$ cat src/rtl/frame_pkg.sv
`default_nettype none
// ============================================================================
// frame_pkg : frame states and serial line levels shared by TX and RX sides
// Revision  : 1.0
// ============================================================================
package frame_pkg;

   typedef enum logic [2:0] {
      IDLE   = 3'd0,
      START  = 3'd1,
      DATA   = 3'd2,
      PARITY = 3'd3,
      STOP   = 3'd4
   } tx_state_t;

   localparam logic LINE_IDLE = 1'b1;
   localparam logic START_BIT = 1'b0;
   localparam logic STOP_BIT  = 1'b1;

endpackage : frame_pkg
`default_nettype wire

$ cat src/rtl/piso_frame_tx.sv
`default_nettype none
// ============================================================================
// piso_frame_tx : framed parallel-to-serial transmitter (start, LSB-first data,
//                 optional parity, stop), back-to-back frames without gaps
// Revision      : 1.0
// ============================================================================
module piso_frame_tx
   import frame_pkg::*;
#(
   parameter int WIDTH      = 8,
   parameter int PARITY_EN  = 1,
   parameter int PARITY_ODD = 0
) (
   input  logic             clk,
   input  logic             rst,
   input  logic [WIDTH-1:0] din,
   input  logic             load_valid,
   output logic             load_ready,
   output logic             so,
   output logic             busy,
   output logic             done
);

   localparam int             CW       = $clog2(WIDTH);
   localparam logic [CW-1:0]  LAST_BIT = CW'(WIDTH - 1);

   tx_state_t        state_q, state_d;
   logic [WIDTH-1:0] shift_q, shift_d;
   logic [CW-1:0]    cnt_q, cnt_d;
   logic             par_q, par_d;
   logic             so_q, so_d;
   logic             busy_q, busy_d;
   logic             done_q, done_d;
   logic             accept;

   assign load_ready = (state_q == IDLE) || (state_q == STOP);
   assign accept     = load_valid && load_ready;

   always_comb begin
      state_d = state_q;
      shift_d = shift_q;
      cnt_d   = cnt_q;
      par_d   = par_q;
      case (state_q)
         IDLE, STOP: begin
            if (accept) begin
               state_d = START;
               shift_d = din;
               par_d   = (PARITY_ODD != 0) ? ~^din : ^din;
            end else begin
               state_d = IDLE;
            end
         end
         START: begin
            state_d = DATA;
            cnt_d   = '0;
         end
         DATA: begin
            if (cnt_q == LAST_BIT) begin
               state_d = (PARITY_EN != 0) ? PARITY : STOP;
            end else begin
               cnt_d   = cnt_q + 1'b1;
               shift_d = shift_q >> 1;
            end
         end
         PARITY:  state_d = STOP;
         default: state_d = IDLE;
      endcase
   end

   // Outputs are registered from the next state so they line up with it.
   always_comb begin
      so_d = LINE_IDLE;
      case (state_d)
         START:   so_d = START_BIT;
         DATA:    so_d = shift_d[0];
         PARITY:  so_d = par_q;
         STOP:    so_d = STOP_BIT;
         default: so_d = LINE_IDLE;
      endcase
      busy_d = (state_d != IDLE);
      done_d = (state_d == STOP);
   end

   always_ff @(posedge clk) begin
      if (rst) begin
         state_q <= IDLE;
         shift_q <= '0;
         cnt_q   <= '0;
         par_q   <= 1'b0;
         so_q    <= LINE_IDLE;
         busy_q  <= 1'b0;
         done_q  <= 1'b0;
      end else begin
         state_q <= state_d;
         shift_q <= shift_d;
         cnt_q   <= cnt_d;
         par_q   <= par_d;
         so_q    <= so_d;
         busy_q  <= busy_d;
         done_q  <= done_d;
      end
   end

   assign so   = so_q;
   assign busy = busy_q;
   assign done = done_q;

endmodule : piso_frame_tx
`default_nettype wire

$ cat config.mk
export PLATFORM = asap7
export DESIGN_NAME = piso_frame_tx
export DESIGN_NICKNAME = d
export VERILOG_FILES = /design/src/rtl/frame_pkg.sv /design/src/rtl/piso_frame_tx.sv
export SDC_FILE = /design/constraint.sdc
export NUM_CORES = 1
export LEC_CHECK = 0
export BUFFER_PORTS_ARGS = -buffer_cell BUFx3_ASAP7_75t_R
export CAP_MARGIN = 5
export CORE_MARGIN = 1.2
export CORE_UTILIZATION = 60
export CORNER = BC
export CTS_CLUSTER_DIAMETER = 50
export DETAILED_ROUTE_END_ITERATION = 6
export GPL_TIMING_DRIVEN = 0
export PLACE_DENSITY = 0.87
export SYNTH_ARGS = -nofsm -noshare
export SYNTH_HDL_FRONTEND = slang
export SYNTH_SLANG_ARGS = --single-unit
$ cat constraint.sdc
# times in ps, capacitances in fF
create_clock -name clk -period 310 [get_ports clk]
set_clock_uncertainty 20 [all_clocks]
set_input_delay 62 -clock clk [delete_from_list [all_inputs] [get_ports clk]]
set_output_delay 62 -clock clk [all_outputs]
set_load 0.5 [all_outputs]
$ cat asap7_excerpts/config.mk
# From asap7/config.mk (excerpt)
# The design's config.mk overrides what is set with ?=.
export DONT_USE_CELLS          = *x1p*_ASAP7* *xp*_ASAP7*
export DONT_USE_CELLS          += SDF* ICG*
export MIN_ROUTING_LAYER       ?= M2
export MIN_CLK_ROUTING_LAYER   ?= M4
export MAX_ROUTING_LAYER       ?= M7
$ cat asap7_excerpts/tech.lef
# From asap7/lef/asap7_tech_1x_201209.lef (excerpt)
LAYER M1
  TYPE ROUTING ;
  DIRECTION VERTICAL ;
  PITCH 0.036 ;
  WIDTH 0.018 ;
END M1
LAYER M2
  TYPE ROUTING ;
  DIRECTION HORIZONTAL ;
  WIDTH 0.018 ;
  PITCH 0.045 0.036 ;
END M2
LAYER M3
  TYPE ROUTING ;
  DIRECTION VERTICAL ;
  PITCH 0.036 ;
  WIDTH 0.018 ;
END M3
LAYER M4
  TYPE ROUTING ;
  DIRECTION HORIZONTAL ;
  PITCH 0.048 ;
  WIDTH 0.024 ;
END M4
LAYER M5
  TYPE ROUTING ;
  DIRECTION VERTICAL ;
  PITCH 0.048 ;
  WIDTH 0.024 ;
END M5
LAYER M6
  TYPE ROUTING ;
  DIRECTION HORIZONTAL ;
  PITCH 0.064 ;
  WIDTH 0.032 ;
END M6
LAYER M7
  TYPE ROUTING ;
  DIRECTION VERTICAL ;
  PITCH 0.064 ;
  WIDTH 0.032 ;
  TYPE ROUTING ;
  DIRECTION VERTICAL ;
END M7
# From asap7/lef/asap7sc7p5t_28_R_1x_220121a.lef (excerpt)
SITE asap7sc7p5t
  CLASS CORE ;
  SIZE 0.054 BY 0.270 ;
END asap7sc7p5t
$ cat asap7_excerpts/setRC.tcl
# From asap7/setRC.tcl (excerpt)
# kohm/um and fF/um, for estimates until the routed wires are extracted.
set_layer_rc -layer M2 -resistance 4.62311E-02 -capacitance 1.84542E-01
set_layer_rc -layer M3 -resistance 3.63251E-02 -capacitance 1.53955E-01
set_layer_rc -layer M4 -resistance 2.03083E-02 -capacitance 1.89434E-01
set_layer_rc -layer M5 -resistance 1.93005E-02 -capacitance 1.71593E-01
set_layer_rc -layer M6 -resistance 1.18619E-02 -capacitance 1.76146E-01
set_layer_rc -layer M7 -resistance 1.25311E-02 -capacitance 1.47030E-01
set_wire_rc -signal -resistance 3.23151E-02 -capacitance 1.73323E-01
set_wire_rc -clock -resistance 5.13971E-02 -capacitance 1.44549E-01
$ cat asap7_excerpts/cells.lib
/* Excerpt of the cell library that the flow read, with its values unchanged. It holds, for a
   selection of cell families, the type with the most total area after synthesis of run 1. It also
   covers part of the worst setup path after layout of run 1. Some of that path's arcs have their
   delay table, in full. Further tables are examples, with their first few index points only. Units
   and nominal conditions, the same in each file, are given once. Everything else is left out. */
/* asap7/lib/NLDM/asap7sc7p5t_AO_RVT_FF_nldm_211120.lib.gz */
library (asap7sc7p5t_AO_RVT_FF_nldm_211120) {
  delay_model : table_lookup;
  capacitive_load_unit (1,ff);
  leakage_power_unit : "1pW";
  time_unit : "1ps";
  voltage_unit : "1V";
  nom_temperature : 0;
  nom_voltage : 0.77;
  operating_conditions (PVT_0P77V_0C) {
    process : 1;
    temperature : 0;
    voltage : 0.77;
  }
  cell (AOI21x1_ASAP7_75t_R) {
    area : 0.11664;
    leakage_power () {
      value : 80.7926;
    }
    pin (Y) {
      direction : output;
      function : "(!A1 * !B) + (!A2 * !B)";
    }
    pin (A1) {
      direction : input;
      capacitance : 1.23979;
    }
    pin (A2) {
      direction : input;
      capacitance : 1.08977;
    }
    pin (B) {
      direction : input;
      capacitance : 1.24162;
    }
  }
}
/* asap7/lib/NLDM/asap7sc7p5t_INVBUF_RVT_FF_nldm_220122.lib.gz */
library (asap7sc7p5t_INVBUF_RVT_FF_nldm_211120) {
  lu_table_template (delay_template_7x7_x1) {
    variable_1 : input_net_transition;
    variable_2 : total_output_net_capacitance;
  }
  cell (BUFx4f_ASAP7_75t_R) {
    area : 0.11664;
    pin (Y) {
      direction : output;
      function : "A";
      timing () {
        related_pin : "A";
        timing_sense : positive_unate;
        timing_type : combinational;
        cell_fall (delay_template_7x7_x1) {
          index_1 ("5, 10, 20, 40, 80, 160, 320");
          index_2 ("2.88, 5.76, 11.52, 23.04, 46.08, 92.16, 184.32");
          values ( \
            "12.8191, 15.0062, 18.7808, 25.7411, 39.3084, 66.2967, 120.204", \
            "14.5053, 16.6978, 20.4654, 27.4395, 41.0018, 67.9863, 121.897", \
            "17.5658, 19.7144, 23.497, 30.4303, 44.0261, 70.997, 124.906", \
            "22.1217, 24.4244, 28.3201, 35.3996, 48.9658, 75.9369, 129.852", \
            "28.497, 30.9928, 35.071, 42.2038, 55.8164, 82.6524, 136.587", \
            "37.385, 40.1285, 44.4614, 51.7337, 65.3104, 92.2917, 146.166", \
            "50.1911, 53.2921, 58.1079, 65.806, 79.5884, 106.472, 160.174" \
          );
        }
      }
    }
    pin (A) {
      direction : input;
      capacitance : 1.08995;
    }
  }
}
/* asap7/lib/NLDM/asap7sc7p5t_OA_RVT_FF_nldm_211120.lib.gz */
library (asap7sc7p5t_OA_RVT_FF_nldm_211120) {
  cell (OA21x2_ASAP7_75t_R) {
    area : 0.10206;
    leakage_power () {
      value : 118.393;
    }
    pin (Y) {
      direction : output;
      function : "(A1 * B) + (A2 * B)";
    }
    pin (A1) {
      direction : input;
      capacitance : 0.618357;
    }
    pin (A2) {
      direction : input;
      capacitance : 0.64849;
    }
    pin (B) {
      direction : input;
      capacitance : 0.636321;
    }
  }
}
/* asap7/lib/NLDM/asap7sc7p5t_SIMPLE_RVT_FF_nldm_211120.lib.gz */
library (asap7sc7p5t_SIMPLE_RVT_FF_nldm_250407) {
  lu_table_template (delay_template_7x7) {
    variable_1 : input_net_transition;
    variable_2 : total_output_net_capacitance;
  }
  power_lut_template (power_template_7x7) {
    variable_1 : input_transition_time;
    variable_2 : total_output_net_capacitance;
  }
  cell (AND2x2_ASAP7_75t_R) {
    area : 0.08748;
    pin (Y) {
      direction : output;
      function : "(A * B)";
      timing () {
        related_pin : "A";
        timing_sense : positive_unate;
        timing_type : combinational;
        cell_fall (delay_template_7x7) {
          index_1 ("5, 10, 20, 40, 80, 160, 320");
          index_2 ("1.44, 2.88, 5.76, 11.52, 23.04, 46.08, 92.16");
          values ( \
            "14.7889, 17.0451, 20.8803, 27.86, 41.3652, 68.1907, 121.715", \
            "16.4898, 18.7461, 22.5859, 29.5735, 43.0813, 69.8785, 123.438", \
            "19.8157, 22.0731, 25.917, 32.9184, 46.4411, 73.2667, 126.787", \
            "25.0816, 27.4386, 31.3662, 38.4146, 51.9648, 78.7589, 132.277", \
            "32.54, 35.0937, 39.1746, 46.3279, 59.9448, 86.7175, 140.217", \
            "43.3031, 46.1448, 50.5439, 57.8752, 71.442, 98.2539, 151.8", \
            "59.4116, 62.6412, 67.507, 75.2738, 89.032, 115.719, 169.205" \
          );
        }
      }
    }
    pin (A) {
      direction : input;
      capacitance : 0.565527;
    }
    pin (B) {
      direction : input;
      capacitance : 0.577011;
    }
  }
  cell (XNOR2x2_ASAP7_75t_R) {
    area : 0.16038;
    cell_leakage_power : 154.365;
    leakage_power () {
      value : 154.365;
    }
    pin (Y) {
      direction : output;
      function : "(A * B) + (!A * !B)";
      internal_power () {
        related_pin : "B";
        rise_power (power_template_7x7) {
          index_1 ("5, 10");
          index_2 ("1.44, 2.88, 5.76");
          values ( \
            "1.28126, 1.30148, 1.31864", \
            "1.26902, 1.28803, 1.30624" \
          );
        }
      }
    }
    pin (A) {
      direction : input;
      capacitance : 1.08224;
    }
    pin (B) {
      direction : input;
      capacitance : 1.01434;
    }
  }
}
/* asap7/lib/NLDM/asap7sc7p5t_SEQ_RVT_FF_nldm_220123.lib */
library (asap7sc7p5t_SEQ_RVT_FF_nldm_220123) {
  lu_table_template (delay_template_7x7) {
    variable_1 : input_net_transition;
    variable_2 : total_output_net_capacitance;
  }
  power_lut_template (passive_power_template_7x1) {
    variable_1 : input_transition_time;
  }
  cell (DFFHQNx1_ASAP7_75t_R) {
    area : 0.2916;
    leakage_power () {
      value : 150.698;
    }
    pin (QN) {
      direction : output;
      function : "IQN";
      timing () {
        related_pin : "CLK";
        timing_sense : non_unate;
        timing_type : rising_edge;
        cell_fall (delay_template_7x7) {
          index_1 ("5, 10, 20, 40, 80, 160, 320");
          index_2 ("0.72, 1.44, 2.88, 5.76, 11.52, 23.04, 46.08");
          values ( \
            "32.221, 35.789, 41.5655, 50.4255, 65.2031, 92.4605, 145.878", \
            "33.746, 37.3171, 43.095, 51.954, 66.7169, 93.9906, 147.409", \
            "36.461, 40.0331, 45.8049, 54.6668, 69.46, 96.7046, 150.123", \
            "40.3932, 43.9543, 49.7248, 58.5865, 73.3693, 100.627, 154.045", \
            "45.564, 49.1282, 54.8955, 63.7651, 78.5317, 105.809, 159.231", \
            "52.3004, 55.8437, 61.6145, 70.4879, 85.2735, 112.537, 165.966", \
            "60.604, 64.1543, 69.9242, 78.7897, 93.5819, 120.861, 174.31" \
          );
        }
      }
    }
    pin (CLK) {
      direction : input;
      capacitance : 0.52201;
      internal_power () {
        when : "(!D * !QN)";
        fall_power (passive_power_template_7x1) {
          index_1 ("5, 10, 20");
          values ( \
            "0.729938, 0.724046, 0.718802" \
          );
        }
      }
    }
    pin (D) {
      direction : input;
      capacitance : 0.62135;
    }
    ff (IQN,IQNN) {
      clocked_on : "CLK";
      next_state : "!D";
    }
  }
}
* Word level (Yosys, flattened, before mapping)
Cells that the tools add are included. W data, S select, Z words.
Word-level totals: bits of input ports 11, output and inout port bits 4, register bits 18, logic and storage cells 40
Cells by class: reduce and logical (&&, ||, !) cells 11, mux-type cells 9, $add $sub $neg 1, equal/unequal tests 11
Operators with widths (number):
- $mux W8 | 2
- $pmux W8 S2 | 1
- $eq A3 B2 Y1 const B | 4
- $pmux W3 S4 | 1
- $eq A3 B3 Y1 const B | 3
- $reduce_xor A8 Y1 | 1
- $eq A3 B1 Y1 const B | 2
- $mux W3 | 2
- $pmux W3 S2 | 1
- $ne A2 B2 Y1 const B | 2
- $reduce_and A2 Y1 | 2
- $reduce_bool A2 Y1 | 2
- $add A3 B1 Y3 const B | 1
- $logic_not A3 Y1 | 1
- $pmux W1 S3 | 1
- $reduce_and A3 Y1 | 1
- $reduce_bool A3 Y1 | 1
- $reduce_or A2 Y1 | 1
- $logic_and A1 B1 Y1 | 1
- $logic_or A1 B1 Y1 | 1
- $mux W1 | 1

* Longest topological paths before layout
Gate-level depths: netlist of run 1.
depth after elaboration 7, gate-level depth with buffers 7

* Worst setup path after synthesis of run 1
OpenSTA, ideal clock, no wires.
path kind input-to-reg, start point input load_valid, end point register par_q, stages 5, slack 121.9 ps, required time 275.0 ps, library setup time 15.0 ps, arrival time 153.1 ps, path through AND3x1 -> BUFx3 -> BUFx3 -> OA21x2 -> OA21x2
Between the ends: longest elaborated chain between the ends 2
Ends and longest elaborated chain:
- start: declaration | line piso_frame_tx.sv:17 | input logic load_valid,
- $logic_and A1 B1 Y1 | line piso_frame_tx.sv:37 | assign accept = load_valid && load_ready;
- $reduce_and A2 Y1 (no source line)
- end signal: assignment | line piso_frame_tx.sv:98 | par_q <= par_d;
- end: declaration | line piso_frame_tx.sv:30 | logic par_q, par_d;
No other way between the ends. A chain may end at the register's enable or synchronous reset.

* Worst setup path in the final report of run 1
start point register state_q[0], end point output load_ready
Between the ends: longest elaborated chain between the ends 2
Ends and longest elaborated chain:
- start: declaration | line piso_frame_tx.sv:27 | tx_state_t state_q, state_d;
- start signal: assignment | line piso_frame_tx.sv:95 | state_q <= state_d;
- $eq A3 B3 Y1 or $logic_not A3 Y1 (tied branches) | line piso_frame_tx.sv:36 | assign load_ready = (state_q == IDLE) || (state_q == STOP);
- $logic_or A1 B1 Y1 (*) | line piso_frame_tx.sv:36
- end: declaration | line piso_frame_tx.sv:18 | output logic load_ready,
Every way passes the cells marked *; elsewhere a longest branch is shown, timed or not.

* The excerpt's cells in the synthesized netlist of run 1
Instances and area:
- DFFHQNx1 | number 17, area of all instances 4.957 um^2
- XNOR2x2 | number 6, area of all instances 0.962 um^2
- OA21x2 | number 9, area of all instances 0.919 um^2
- AOI21x1 | number 7, area of all instances 0.816 um^2
- AND2x2 | number 2, area of all instances 0.175 um^2
- BUFx4f | number 1, area of all instances 0.117 um^2
- types not in the excerpt (21) | number 58, area of all instances 5.147 um^2
- all cells | number 100, area of all instances 13.093 um^2

* Cell delays on the worst setup path of the routed design of run 1
Extracted parasitics: loads include the wires, and delays are computed at the effective capacitance, not at the whole load.
Launch: path kind reg-to-output, launch clock arrival 32.1 ps
Arcs:
- DFFHQNx1 | timing arc CLK->QN, edge in and out rise->fall, input wire delay 0.0 ps, slew at the input 20.5 ps, fanout 1, output load 1.15 fF, cell delay 38.7 ps
- BUFx4f | timing arc A->Y, edge in and out fall->fall, input wire delay 0.1 ps, slew at the input 15.5 ps, fanout 10, output load 7.69 fF, cell delay 19.3 ps
- AND2x2 | timing arc A->Y, edge in and out fall->fall, input wire delay 0.7 ps, slew at the input 13.8 ps, fanout 1, output load 0.77 fF, cell delay 16.7 ps
- BUFx3 | timing arc A->Y, edge in and out fall->fall, input wire delay 0.1 ps, slew at the input 6.4 ps, fanout 1, output load 0.67 fF, cell delay 11.8 ps
At the end point: arrival time 119.5 ps, required time 228.0 ps, slack 108.5 ps

==> results of run 1 <==
==> final cells by class <==
class	instances	area [sq um]
clock buffer	4	0.452
multi-input combinational	66	7.19
buffer	4	0.365
timing repair buffer	13	1.14
inverter	13	0.583
tap	32	0.933
sequential	17	4.96
fill	102	4.21
==> layout by cell type, fill, tap and decap left out, types with 4 or more instances in the layout <==
cell type / instances
INVx1: 12
NAND2x1: 9
BUFx2: 4
BUFx3: 15
DFFHQNx1: 17
AOI21x1: 7
AND3x1: 5
OR3x1: 9
OA21x2: 9
XNOR2x2: 6
==> worst max-delay path, delay by kind of cell (launching register included) <==
family	cells	cell delay [ps]
simple gates	1	17
flops	1	39
buf+inv	2	31
==> per-layer routing <==
metal	vias to the layer above	part of all wire	global-route usage
M3	51	0.44	0.0900
M4	9	0.095	0.0275
M6	0	0	0
M5	0	0.043	0.0231
M7	-	0	0
M2	468	0.41	0.126
M1	373	-	-
==> registers in the layout (all words and copies together), names as in the netlist <==
register and cells:
busy 1, cnt_q 3, par_q 1, shift_q 8
so 1, state_q 3
==> stage by stage <==
step                      cells  hold WS (ps)
after CTS                   149          23.2
final                       149          23.5
after global placement      145          24.0
after detailed placement    145          24.6
after floorplan             100          23.2
after global routing        149          23.6
==> power by group <==
group	switching [uW]	internal (uW)	total, uW
clock	26.3	34.8	61.1
combinational	24.8	31.8	56.7
sequential	4.80	92.2	97.0
==> Yosys cell counts, drive strengths merged <==
library cell	count
AO21	2
OA21	9
XOR2	2
OAI21	1
AND2	2
AOI21	7
NAND2	9
NOR2	2
DFFHQN	17
OR4	2
NOR3	1
AO221	2
BUF	4
AND4	2
AND3	5
OA211	2
AND5	1
OR3	11
INV	13
XNOR2	6
==> cells by family after synthesis <==
family                    after synthesis
DFF                                    17
and+or+nand+nor                        35
AOI/OAI and AO/OA                      23
xor gates and xnor gates                8
buffers and inverters                  17
==> worst paths after layout <==
check | from | to | slack, ps | cells past startpoint
max | state_q[0]$_SDFF_PP0_ | load_ready | 108 | 3
min | din[7] | shift_q[7]$_SDFFE_PP0P_ | 24 | 3
max reg2reg | cnt_q[0]$_SDFFE_PP0P_ | so$_SDFF_PP1_ | 118 | 4
min reg2reg | shift_q[2]$_SDFFE_PP0P_ | shift_q[2]$_SDFFE_PP0P_ | 25 | 2
==> results.json, run 1 <==
{
  "outcome": "finished clean",
  "max_stage_delay_ps": 39,
  "die_x_um": 7.07,
  "placementRows": 16,
  "grt_setup_unrepaired": "no",
  "numClockSinks": 17,
  "initial_core_util": 0.660,
  "track_usage": 0.0540,
  "crit_path_cell_trace": "BUFx4f -> AND2x2 -> BUFx3",
  "power.static_leakage_uw": 0.0100,
  "final-setup-viol-count": 0,
  "crit_path_max_fanout": 10,
  "finalWirelength_um": 210,
  "wl_m2_um": 87,
  "timing.max_slew.rel_slack": 0.860,
  "cts.htree.levels": 1,
  "grt_pass1_vias": 838,
  "final_period_minus_worst_setup_slack_ps": 202,
  "finalCritPeriodShare": 0.650,
  "ys_seq_area_frac": 0.379,
  "synthesis.yosys.warnings": 1,
  "antenna-diode-count": 0,
  "global_route.overflow_total": 0,
  "synthAdderAreaFrac": 0,
  "die_area_sq_um": 50.0,
  "net_count_final": 129,
  "fraction_of_the_mapped_netlist_area_in_compound_gates": 0.196,
  "clkSlewWorstSetupHoldPaths_ps": 22,
  "vdd_ir_drop_max_mv": 5.70,
  "postCtsSetupRepairBufs": 0,
  "place_worst_setup_slack_ps": 107,
  "finalHoldViolCount": 0,
  "drive_above_1_share": 0.410,
  "synthSimpleGateAreaFrac": 0.255,
  "route.m3.wl_um": 92,
  "die_y_um": 7.07,
  "slowest_stage": "DFFHQNx1",
  "final_max_slew_viol_count": 0,
  "yosys.cell_types.count": 27,
  "routedWlPerCell_um": 1.41,
  "detail_route.vias_per_cell": 6.05,
  "dominant_combinational_cell_family_by_area_after_synthesis": "simple AND/OR/NAND/NOR gates",
  "postPlaceCellArea_sq_um": 15.2,
  "estimated_wirelength_of_the_detail_placed_design_um": 153,
  "crit_path_end_kind": "primary output",
  "aggregate_negative_setup_slack_ps": 0,
  "drt_drc_violations_left": 0,
  "cts_buffer_depth": 2,
  "tritoncts.num_buffers": 3,
  "hold_path_class": "in -> reg",
  "max-cap-violations": 0,
  "clock_latency_ps": 33,
  "finalWeightedCongestion": 0.463,
  "power_density_nw_per_um2": 13800,
  "setup_ws_ps": 108,
  "grt_start_max_net_pins": 11,
  "syn_area_per_cell_sq_um": 0.131,
  "synthToLayoutAreaGrowth_pct": 19.3,
  "drt_pre_antenna_iters": 2,
  "post_cts_resize_count": 0,
  "route.antenna.remaining_nets": 0,
  "path_class": "reg -> out",
  "count_of_routing_violations_after_the_opening_detailed_route_iteration": 46,
  "place.port_buffers": 13,
  "syn_nets": 111,
  "synth_top_area_frac": 0.379,
  "netlist.top_cell.by_area": "DFFHQNx1",
  "grt_first_pass_wirelength_um": 349,
  "final_core_util": 0.788,
  "detailroute.wirelength.m4_um": 20,
  "cts_tree": "done",
  "clock.fmax_mhz": 4960,
  "setup.worst_path.start_class": "flop",
  "syn-cell-area_sq_um": 13.1,
  "pin_count": 15,
  "synth-xor-area-share": 0.0980,
  "postSynthCellCount": 100,
  "critPathArrivalTime_ps": 120,
  "worst-slew-pin-transition_ps": 44.7,
  "root_buffer": "BUFx2",
  "cts_hold_buffers": 0,
  "yosys_register_bits": 17,
  "finalInstanceArea_sq_um": 15.6,
  "dr_total_vias": 901,
  "synth.area.top_cells": "DFFHQNx1 (38%), XNOR2x2 (7.3%), OA21x2 (7.0%)",
  "critical_path_required_ps": 228,
  "core_footprint_sq_um": 19.8,
  "fin_total_pwr_uw": 215
}
Note: power is estimated with default switching activity, not from simulation.
==> run 2: changes to the inputs <==
--- a/config.mk
+++ b/config.mk
@@ -7,13 +7,14 @@
 export LEC_CHECK = 0
 export BUFFER_PORTS_ARGS = -buffer_cell BUFx3_ASAP7_75t_R
 export CAP_MARGIN = 5
+export CORE_ASPECT_RATIO = 0.7
 export CORE_MARGIN = 1.2
-export CORE_UTILIZATION = 60
+export CORE_UTILIZATION = 50
 export CORNER = BC
 export CTS_CLUSTER_DIAMETER = 50
 export DETAILED_ROUTE_END_ITERATION = 6
 export GPL_TIMING_DRIVEN = 0
-export PLACE_DENSITY = 0.87
+export PLACE_DENSITY = 0.78
 export SYNTH_ARGS = -nofsm -noshare
 export SYNTH_HDL_FRONTEND = slang
 export SYNTH_SLANG_ARGS = --single-unit
==> constraint.sdc (replaced) <==
# times in ps, capacitances in fF
create_clock -name clk -period 180 [get_ports clk]
set_clock_uncertainty 20 [all_clocks]
set_input_delay 36 -clock clk [delete_from_list [all_inputs] [get_ports clk]]
set_output_delay 36 -clock clk [all_outputs]
set_load 0.5 [all_outputs]
==> run 2 against run 1 <==
Effect of this change:
- the run now ends with negative hold slack unresolved
- cell area rose by 3.2%
- setup slack worse by 110 ps
- critical path type is now reg -> reg
- clock power rose by 22%
- sequential power up 72%
- cell count is 2.7% higher
- clock-buffer cell count is the same
- die area is 14% higher
- largest cell class unchanged
- first-iteration DRC count down 46%
==> results.json, run 2 (synthesis gave the netlist of run 1 again) <==
{
  "max-cap-violations": 0,
  "failing_checks": "negative hold slack",
  "crit_path_max_fanout": 10,
  "drt_drc_violations_left": 0,
  "largest_reg_flops": 8,
  "clock_network_fraction_of_design_power": 0.214,
  "timing.max_slew.rel_slack": 0.865,
  "core_footprint_sq_um": 24.5,
  "count_of_routing_violations_after_the_opening_detailed_route_iteration": 25,
  "power_switching_share": 0.280,
  "cts_buffer_depth": 2,
  "hold_path_class": "in -> reg",
  "net_count_final": 135,
  "path_class": "reg -> reg",
  "final-setup-viol-count": 0,
  "detailroute.wirelength.m4_um": 26,
  "setup_ws_ps": 0.826,
  "cts.htree.levels": 1,
  "synthToLayoutAreaGrowth_pct": 23.0,
  "internal_power_uw": 250,
  "comb_pwr_share": 0.307,
  "clkSlewWorstSetupHoldPaths_ps": 22,
  "grt_pass1_vias": 889,
  "grt_setup_unrepaired": "yes",
  "setup.worst_path.start_class": "flop",
  "power_density_nw_per_um2": 21600,
  "die_area_sq_um": 56.9,
  "finalWeightedCongestion": 0.475,
  "clock_latency_ps": 33,
  "clock.fmax_mhz": 5580,
  "global_route.overflow_total": 0,
  "track_usage": 0.0537,
  "outcome": "complete, but fails checks",
  "hold_slack_ps": -1.09,
  "finalHoldViolCount": 3,
  "route.m3.wl_um": 100,
  "uppermost_routed_layer": "M5",
  "worst_hold_path.num_cells": 2,
  "placementRows": 15,
  "route.antenna.remaining_nets": 0,
  "die_y_um": 6.68,
  "r2r_cells": 5,
  "drt_pre_antenna_iters": 3,
  "critical_path_required_ps": 193,
  "root_buffer": "BUFx2",
  "pin_count": 15,
  "detail_route.vias_per_cell": 6.12,
  "numClockSinks": 17,
  "grt_first_pass_wirelength_um": 374,
  "estimated_wirelength_of_the_detail_placed_design_um": 167,
  "initial_core_util": 0.535,
  "place_worst_setup_slack_ps": -7.70,
  "power.net_switching_uw": 97.5,
  "critPathArrivalTime_ps": 192,
  "power.static_leakage_uw": 0.0108,
  "crit_path_end_kind": "flop",
  "wl_m2_um": 89,
  "finalWirelength_um": 225,
  "cts_tree": "done",
  "final_max_slew_viol_count": 0,
  "final_period_minus_worst_setup_slack_ps": 179,
  "reg_power_frac": 0.479,
  "layout_top_registers": "shift_q: 8 flops, cnt_q: 3 flops, state_q: 3 flops",
  "tritoncts.num_buffers": 3,
  "routedWlPerCell_um": 1.47,
  "place.port_buffers": 13,
  "layout_commonest_cell": "BUFx3",
  "worst-slew-pin-transition_ps": 43.2,
  "most_frequent_cells_in_the_layout": "BUFx3 (17), DFFHQNx1 (14), INVx1 (12)",
  "largest_register": "shift_q",
  "vdd_ir_drop_max_mv": 4.15,
  "antenna-diode-count": 0,
  "fin_total_pwr_uw": 348,
  "finalCritPeriodShare": 0.995,
  "dr_total_vias": 936,
  "drive_above_1_share": 0.472,
  "die_x_um": 8.52,
  "grt_start_max_net_pins": 11
}
## run 2: worst max-delay path, cell delays in order, from the launching register on
cell and delay (ps):
DFFHQNx1 40, BUFx4f 18, INVx1 7, OR4x2 40, AO221x1 27, AO221x2 25
## run 2: worst paths after layout
path                                               from                      end  slack (ps)
worst max-delay path              state_q[0]$_SDFF_PP0_            so$_SDFF_PP1_         0.8
worst min-delay path                                rst  shift_q[1]$_SDFFE_PP0P_          -1
worst max register to register    state_q[0]$_SDFF_PP0_            so$_SDFF_PP1_         0.8
worst min register to register  shift_q[2]$_SDFFE_PP0P_  shift_q[2]$_SDFFE_PP0P_          25
## run 2: power by group through the flow
stage          Sequential, uW  Clock (uW)  Combinational (uW)
2_1_floorplan             172           0                78.5
3_3_place_gp              173           0                96.9
3_5_place_dp              173           0                97.9
4_1_cts                   167        74.5                 103
5_1_grt                   167        80.2                 112
6_report                  167        74.4                 107
## run 2: layout make-up
cell class	count	area (sq um)
Multi-Input combinational cell	66	7.20
Inverter	13	0.583
Timing Repair Buffer	19	1.68
Fill cell	124	8.38
Buffer	4	0.481
Sequential cell	17	5.00
Tap cell	30	0.875
Clock buffer	4	0.292
## run 2: repair_timing
action	in CTS	in global routing
endpoints found under the setup margin	9	8
pin swaps	0	2
hold buffers	1	0
endpoints found under the hold margin	1	0
setup buffers	3	1
gates resized for setup	5	4
cloned	0	1
## run 2: layer usage
metal / vias up / track usage
M1: 385 / -
M2: 497 / 0.125
M3: 44 / 0.0952
M4: 10 / 0.0292
M5: 0 / 0.0136
M6: 0 / 0
M7: - / 0
## run 2: metrics by stage
stage | cell area (sq um) | instances | setup TNS, ps | util | hold slack [ps]
after floorplan | 13.1 | 100 | 0 | - | 21.2
after global placement | 15.1 | 143 | -27.9 | 0.617 | 23.9
after detailed placement | 15.1 | 143 | -34.3 | 0.617 | 24.6
after CTS | 15.8 | 151 | 0 | 0.647 | 0.315
after global routing | 16.1 | 153 | -1.99 | 0.658 | 0.159
final | 16.1 | 153 | 0 | 0.658 | -1.09
==> run 3: changes to the inputs <==
--- a/config.mk
+++ b/config.mk
@@ -9,12 +9,13 @@
 export CAP_MARGIN = 5
 export CORE_ASPECT_RATIO = 0.7
 export CORE_MARGIN = 1.2
-export CORE_UTILIZATION = 50
+export CORE_UTILIZATION = 45
 export CORNER = BC
 export CTS_CLUSTER_DIAMETER = 50
 export DETAILED_ROUTE_END_ITERATION = 6
 export GPL_TIMING_DRIVEN = 0
-export PLACE_DENSITY = 0.78
+export HOLD_SLACK_MARGIN = 6.0
+export PLACE_DENSITY = 0.72
 export SYNTH_ARGS = -nofsm -noshare
 export SYNTH_HDL_FRONTEND = slang
 export SYNTH_SLANG_ARGS = --single-unit
==> run 3 against run 2 <==
Effect of this change:
- sequential power is essentially flat
- routed wire length grew 1.8%
- hold slack gained 9.5 ps
- sequential cell count is the same
- largest power group unchanged
- die area grew 7.5%
- sequential share of layout area shrank 0.42 points
- fmax grew 0.92%
- power grew 0.69%
- setup slack gained 1.6 ps
- utilization shrank 6.5 points
- the flow now finishes without violations
==> results.json, run 3 (synthesis gave the netlist of run 1 again) <==
{
  "cts.htree.levels": 1,
  "dr_total_vias": 916,
  "estimated_wirelength_of_the_detail_placed_design_um": 164,
  "area_used_by_multi_input_combinational_logic_sq_um": 7.20,
  "die_y_um": 6.91,
  "grt_setup_unrepaired": "no",
  "finalWeightedCongestion": 0.491,
  "r2r_setup_slack_ps": 2,
  "route.m3.wl_um": 94,
  "global_route.overflow_total": 0,
  "root_buffer": "BUFx2",
  "power.static_leakage_uw": 0.0110,
  "final_core_util": 0.593,
  "worst_hold_path.num_cells": 4,
  "uppermost_routed_layer": "M5",
  "die_area_sq_um": 61.2,
  "crit_path_end_kind": "flop",
  "layoutNonFillerInstCount": 157,
  "r2r_cells": 4,
  "placementRows": 16,
  "most_frequent_cells_in_the_layout": "BUFx3 (19), DFFHQNx1 (14), INVx1 (12)",
  "tritoncts.num_buffers": 3,
  "grt_first_pass_wirelength_um": 373,
  "finalHoldViolCount": 0,
  "timing.max_slew.rel_slack": 0.859,
  "grt_start_max_net_pins": 11,
  "crit_path_max_fanout": 5,
  "critical_path_required_ps": 193,
  "route.antenna.remaining_nets": 0,
  "finalCritPeriodShare": 0.986,
  "routedWlPerCell_um": 1.46,
  "final_max_slew_viol_count": 0,
  "seqCellArea_sq_um": 5.00,
  "count_of_routing_violations_after_the_opening_detailed_route_iteration": 10,
  "final_period_minus_worst_setup_slack_ps": 178,
  "cts_tree": "done",
  "drt_drc_violations_left": 0,
  "outcome": "finished clean",
  "track_usage": 0.0482,
  "detail_route.vias_per_cell": 5.83,
  "die_x_um": 8.85,
  "largest_reg_flops": 8,
  "hold_path_class": "in -> reg",
  "wl_m2_um": 96,
  "final-setup-viol-count": 0,
  "core_footprint_sq_um": 27.5,
  "antenna-diode-count": 0,
  "cts_buffer_depth": 2,
  "place_inst": 145,
  "initial_core_util": 0.476,
  "critical_path.reg2reg.startpoint": "cnt_q[0]$_SDFFE_PP0P_",
  "max-cap-violations": 0,
  "critPathArrivalTime_ps": 190,
  "largest_register": "shift_q",
  "path_class": "reg -> reg",
  "worst-slew-pin-transition_ps": 45.1,
  "grt_pass1_vias": 888,
  "clock.fmax_mhz": 5630,
  "hp-start": "din[5]",
  "setup.worst_path.start_class": "flop",
  "vdd_ir_drop_max_mv": 3.24,
  "min_delay_worst_endpoint": "shift_q[5]$_SDFFE_PP0P_",
  "layout_top_registers": "shift_q: 8 flops, cnt_q: 3 flops, state_q: 3 flops",
  "finalWirelength_um": 229,
  "pin_count": 15,
  "drt_pre_antenna_iters": 2,
  "clkSlewWorstSetupHoldPaths_ps": 21,
  "power_density_nw_per_um2": 21400,
  "layout_commonest_cell": "BUFx3",
  "place.port_buffers": 13,
  "detailroute.wirelength.m4_um": 30,
  "fillerInstances": 143,
  "r2r_end": "so$_SDFF_PP1_",
  "net_count_final": 137,
  "drive_above_1_share": 0.480,
  "hold_slack_ps": 8.39,
  "synthToLayoutAreaGrowth_pct": 24.7,
  "clock_latency_ps": 33,
  "numClockSinks": 17
}
## run 3: cell count changes in the layout (fill, tap and decap cells not counted)
cell,before,now
BUFx2,6,7
BUFx3,17,19
BUFx4f,2,0
BUFx6f,2,3
## run 3: metal layers
layer | track usage | up-vias
M5 | 0.0195 | 0
M4 | 0.0298 | 10
M6 | 0 | 0
M7 | 0 | -
M2 | 0.110 | 467
M1 | - | 389
M3 | 0.0789 | 50
## run 3: per-stage QoR
stage / power [uW] / setup slack [ps] / area (sq um) / setup TNS, ps
detailed placement: 270 / -7.44 / 15.2 / -35.6
global route: 363 / 0.262 / 16.3 / 0
floorplan: 251 / 0.161 / 13.1 / 0
finish: 350 / 2.46 / 16.3 / 0
CTS: 348 / 1.28 / 16.1 / 0
global placement: 270 / -8.18 / 15.2 / -34.0
## run 3: worst max path at each step
stage,from,slack [ps],depth (start not counted),to
CTS,cnt_q[0]$_SDFFE_PP0P_,1,5,shift_q[4]$_SDFFE_PP0P_
global route,cnt_q[0]$_SDFFE_PP0P_,0.3,4,so$_SDFF_PP1_
global placement,cnt_q[0]$_SDFFE_PP0P_,-8,4,so$_SDFF_PP1_
floorplan,state_q[0]$_SDFF_PP0_,0.2,6,par_q$_SDFFE_PP0P_
detailed placement,cnt_q[0]$_SDFFE_PP0P_,-7,4,so$_SDFF_PP1_
finish,cnt_q[0]$_SDFFE_PP0P_,2,4,so$_SDFF_PP1_
## run 3: area by class of cell
class,count,area share
plain buffers,4,0.0313
clock buffers,4,0.0179
inverters,13,0.0357
multi-input cells,66,0.441
flip-flops and latches,17,0.306
well taps,32,0.0571
repair buffers,21,0.111
## run 3: repair_timing
action                     4_1_cts  5_1_grt
gates resized for setup          5        2
setup endpoints to repair        9        9
gates cloned                     0        0
pin swaps                        1        2
hold endpoints to repair         7        0
hold buffers                     2        0
setup buffers                    4        2
## run 3: critical path: stages (launching register included)
cell and delay, ps:
DFFHQNx2 52, OR3x4 36, AND5x1 20, AO221x1 24, AO221x2 24
## run 3: report_power, final
part           switching (uW)  internal, uW  leakage (uW)
combinational            45.4          63.0       0.00799
sequential               7.85           159       0.00288
clock                    44.9          29.7      0.000174
total                    98.1           252        0.0110
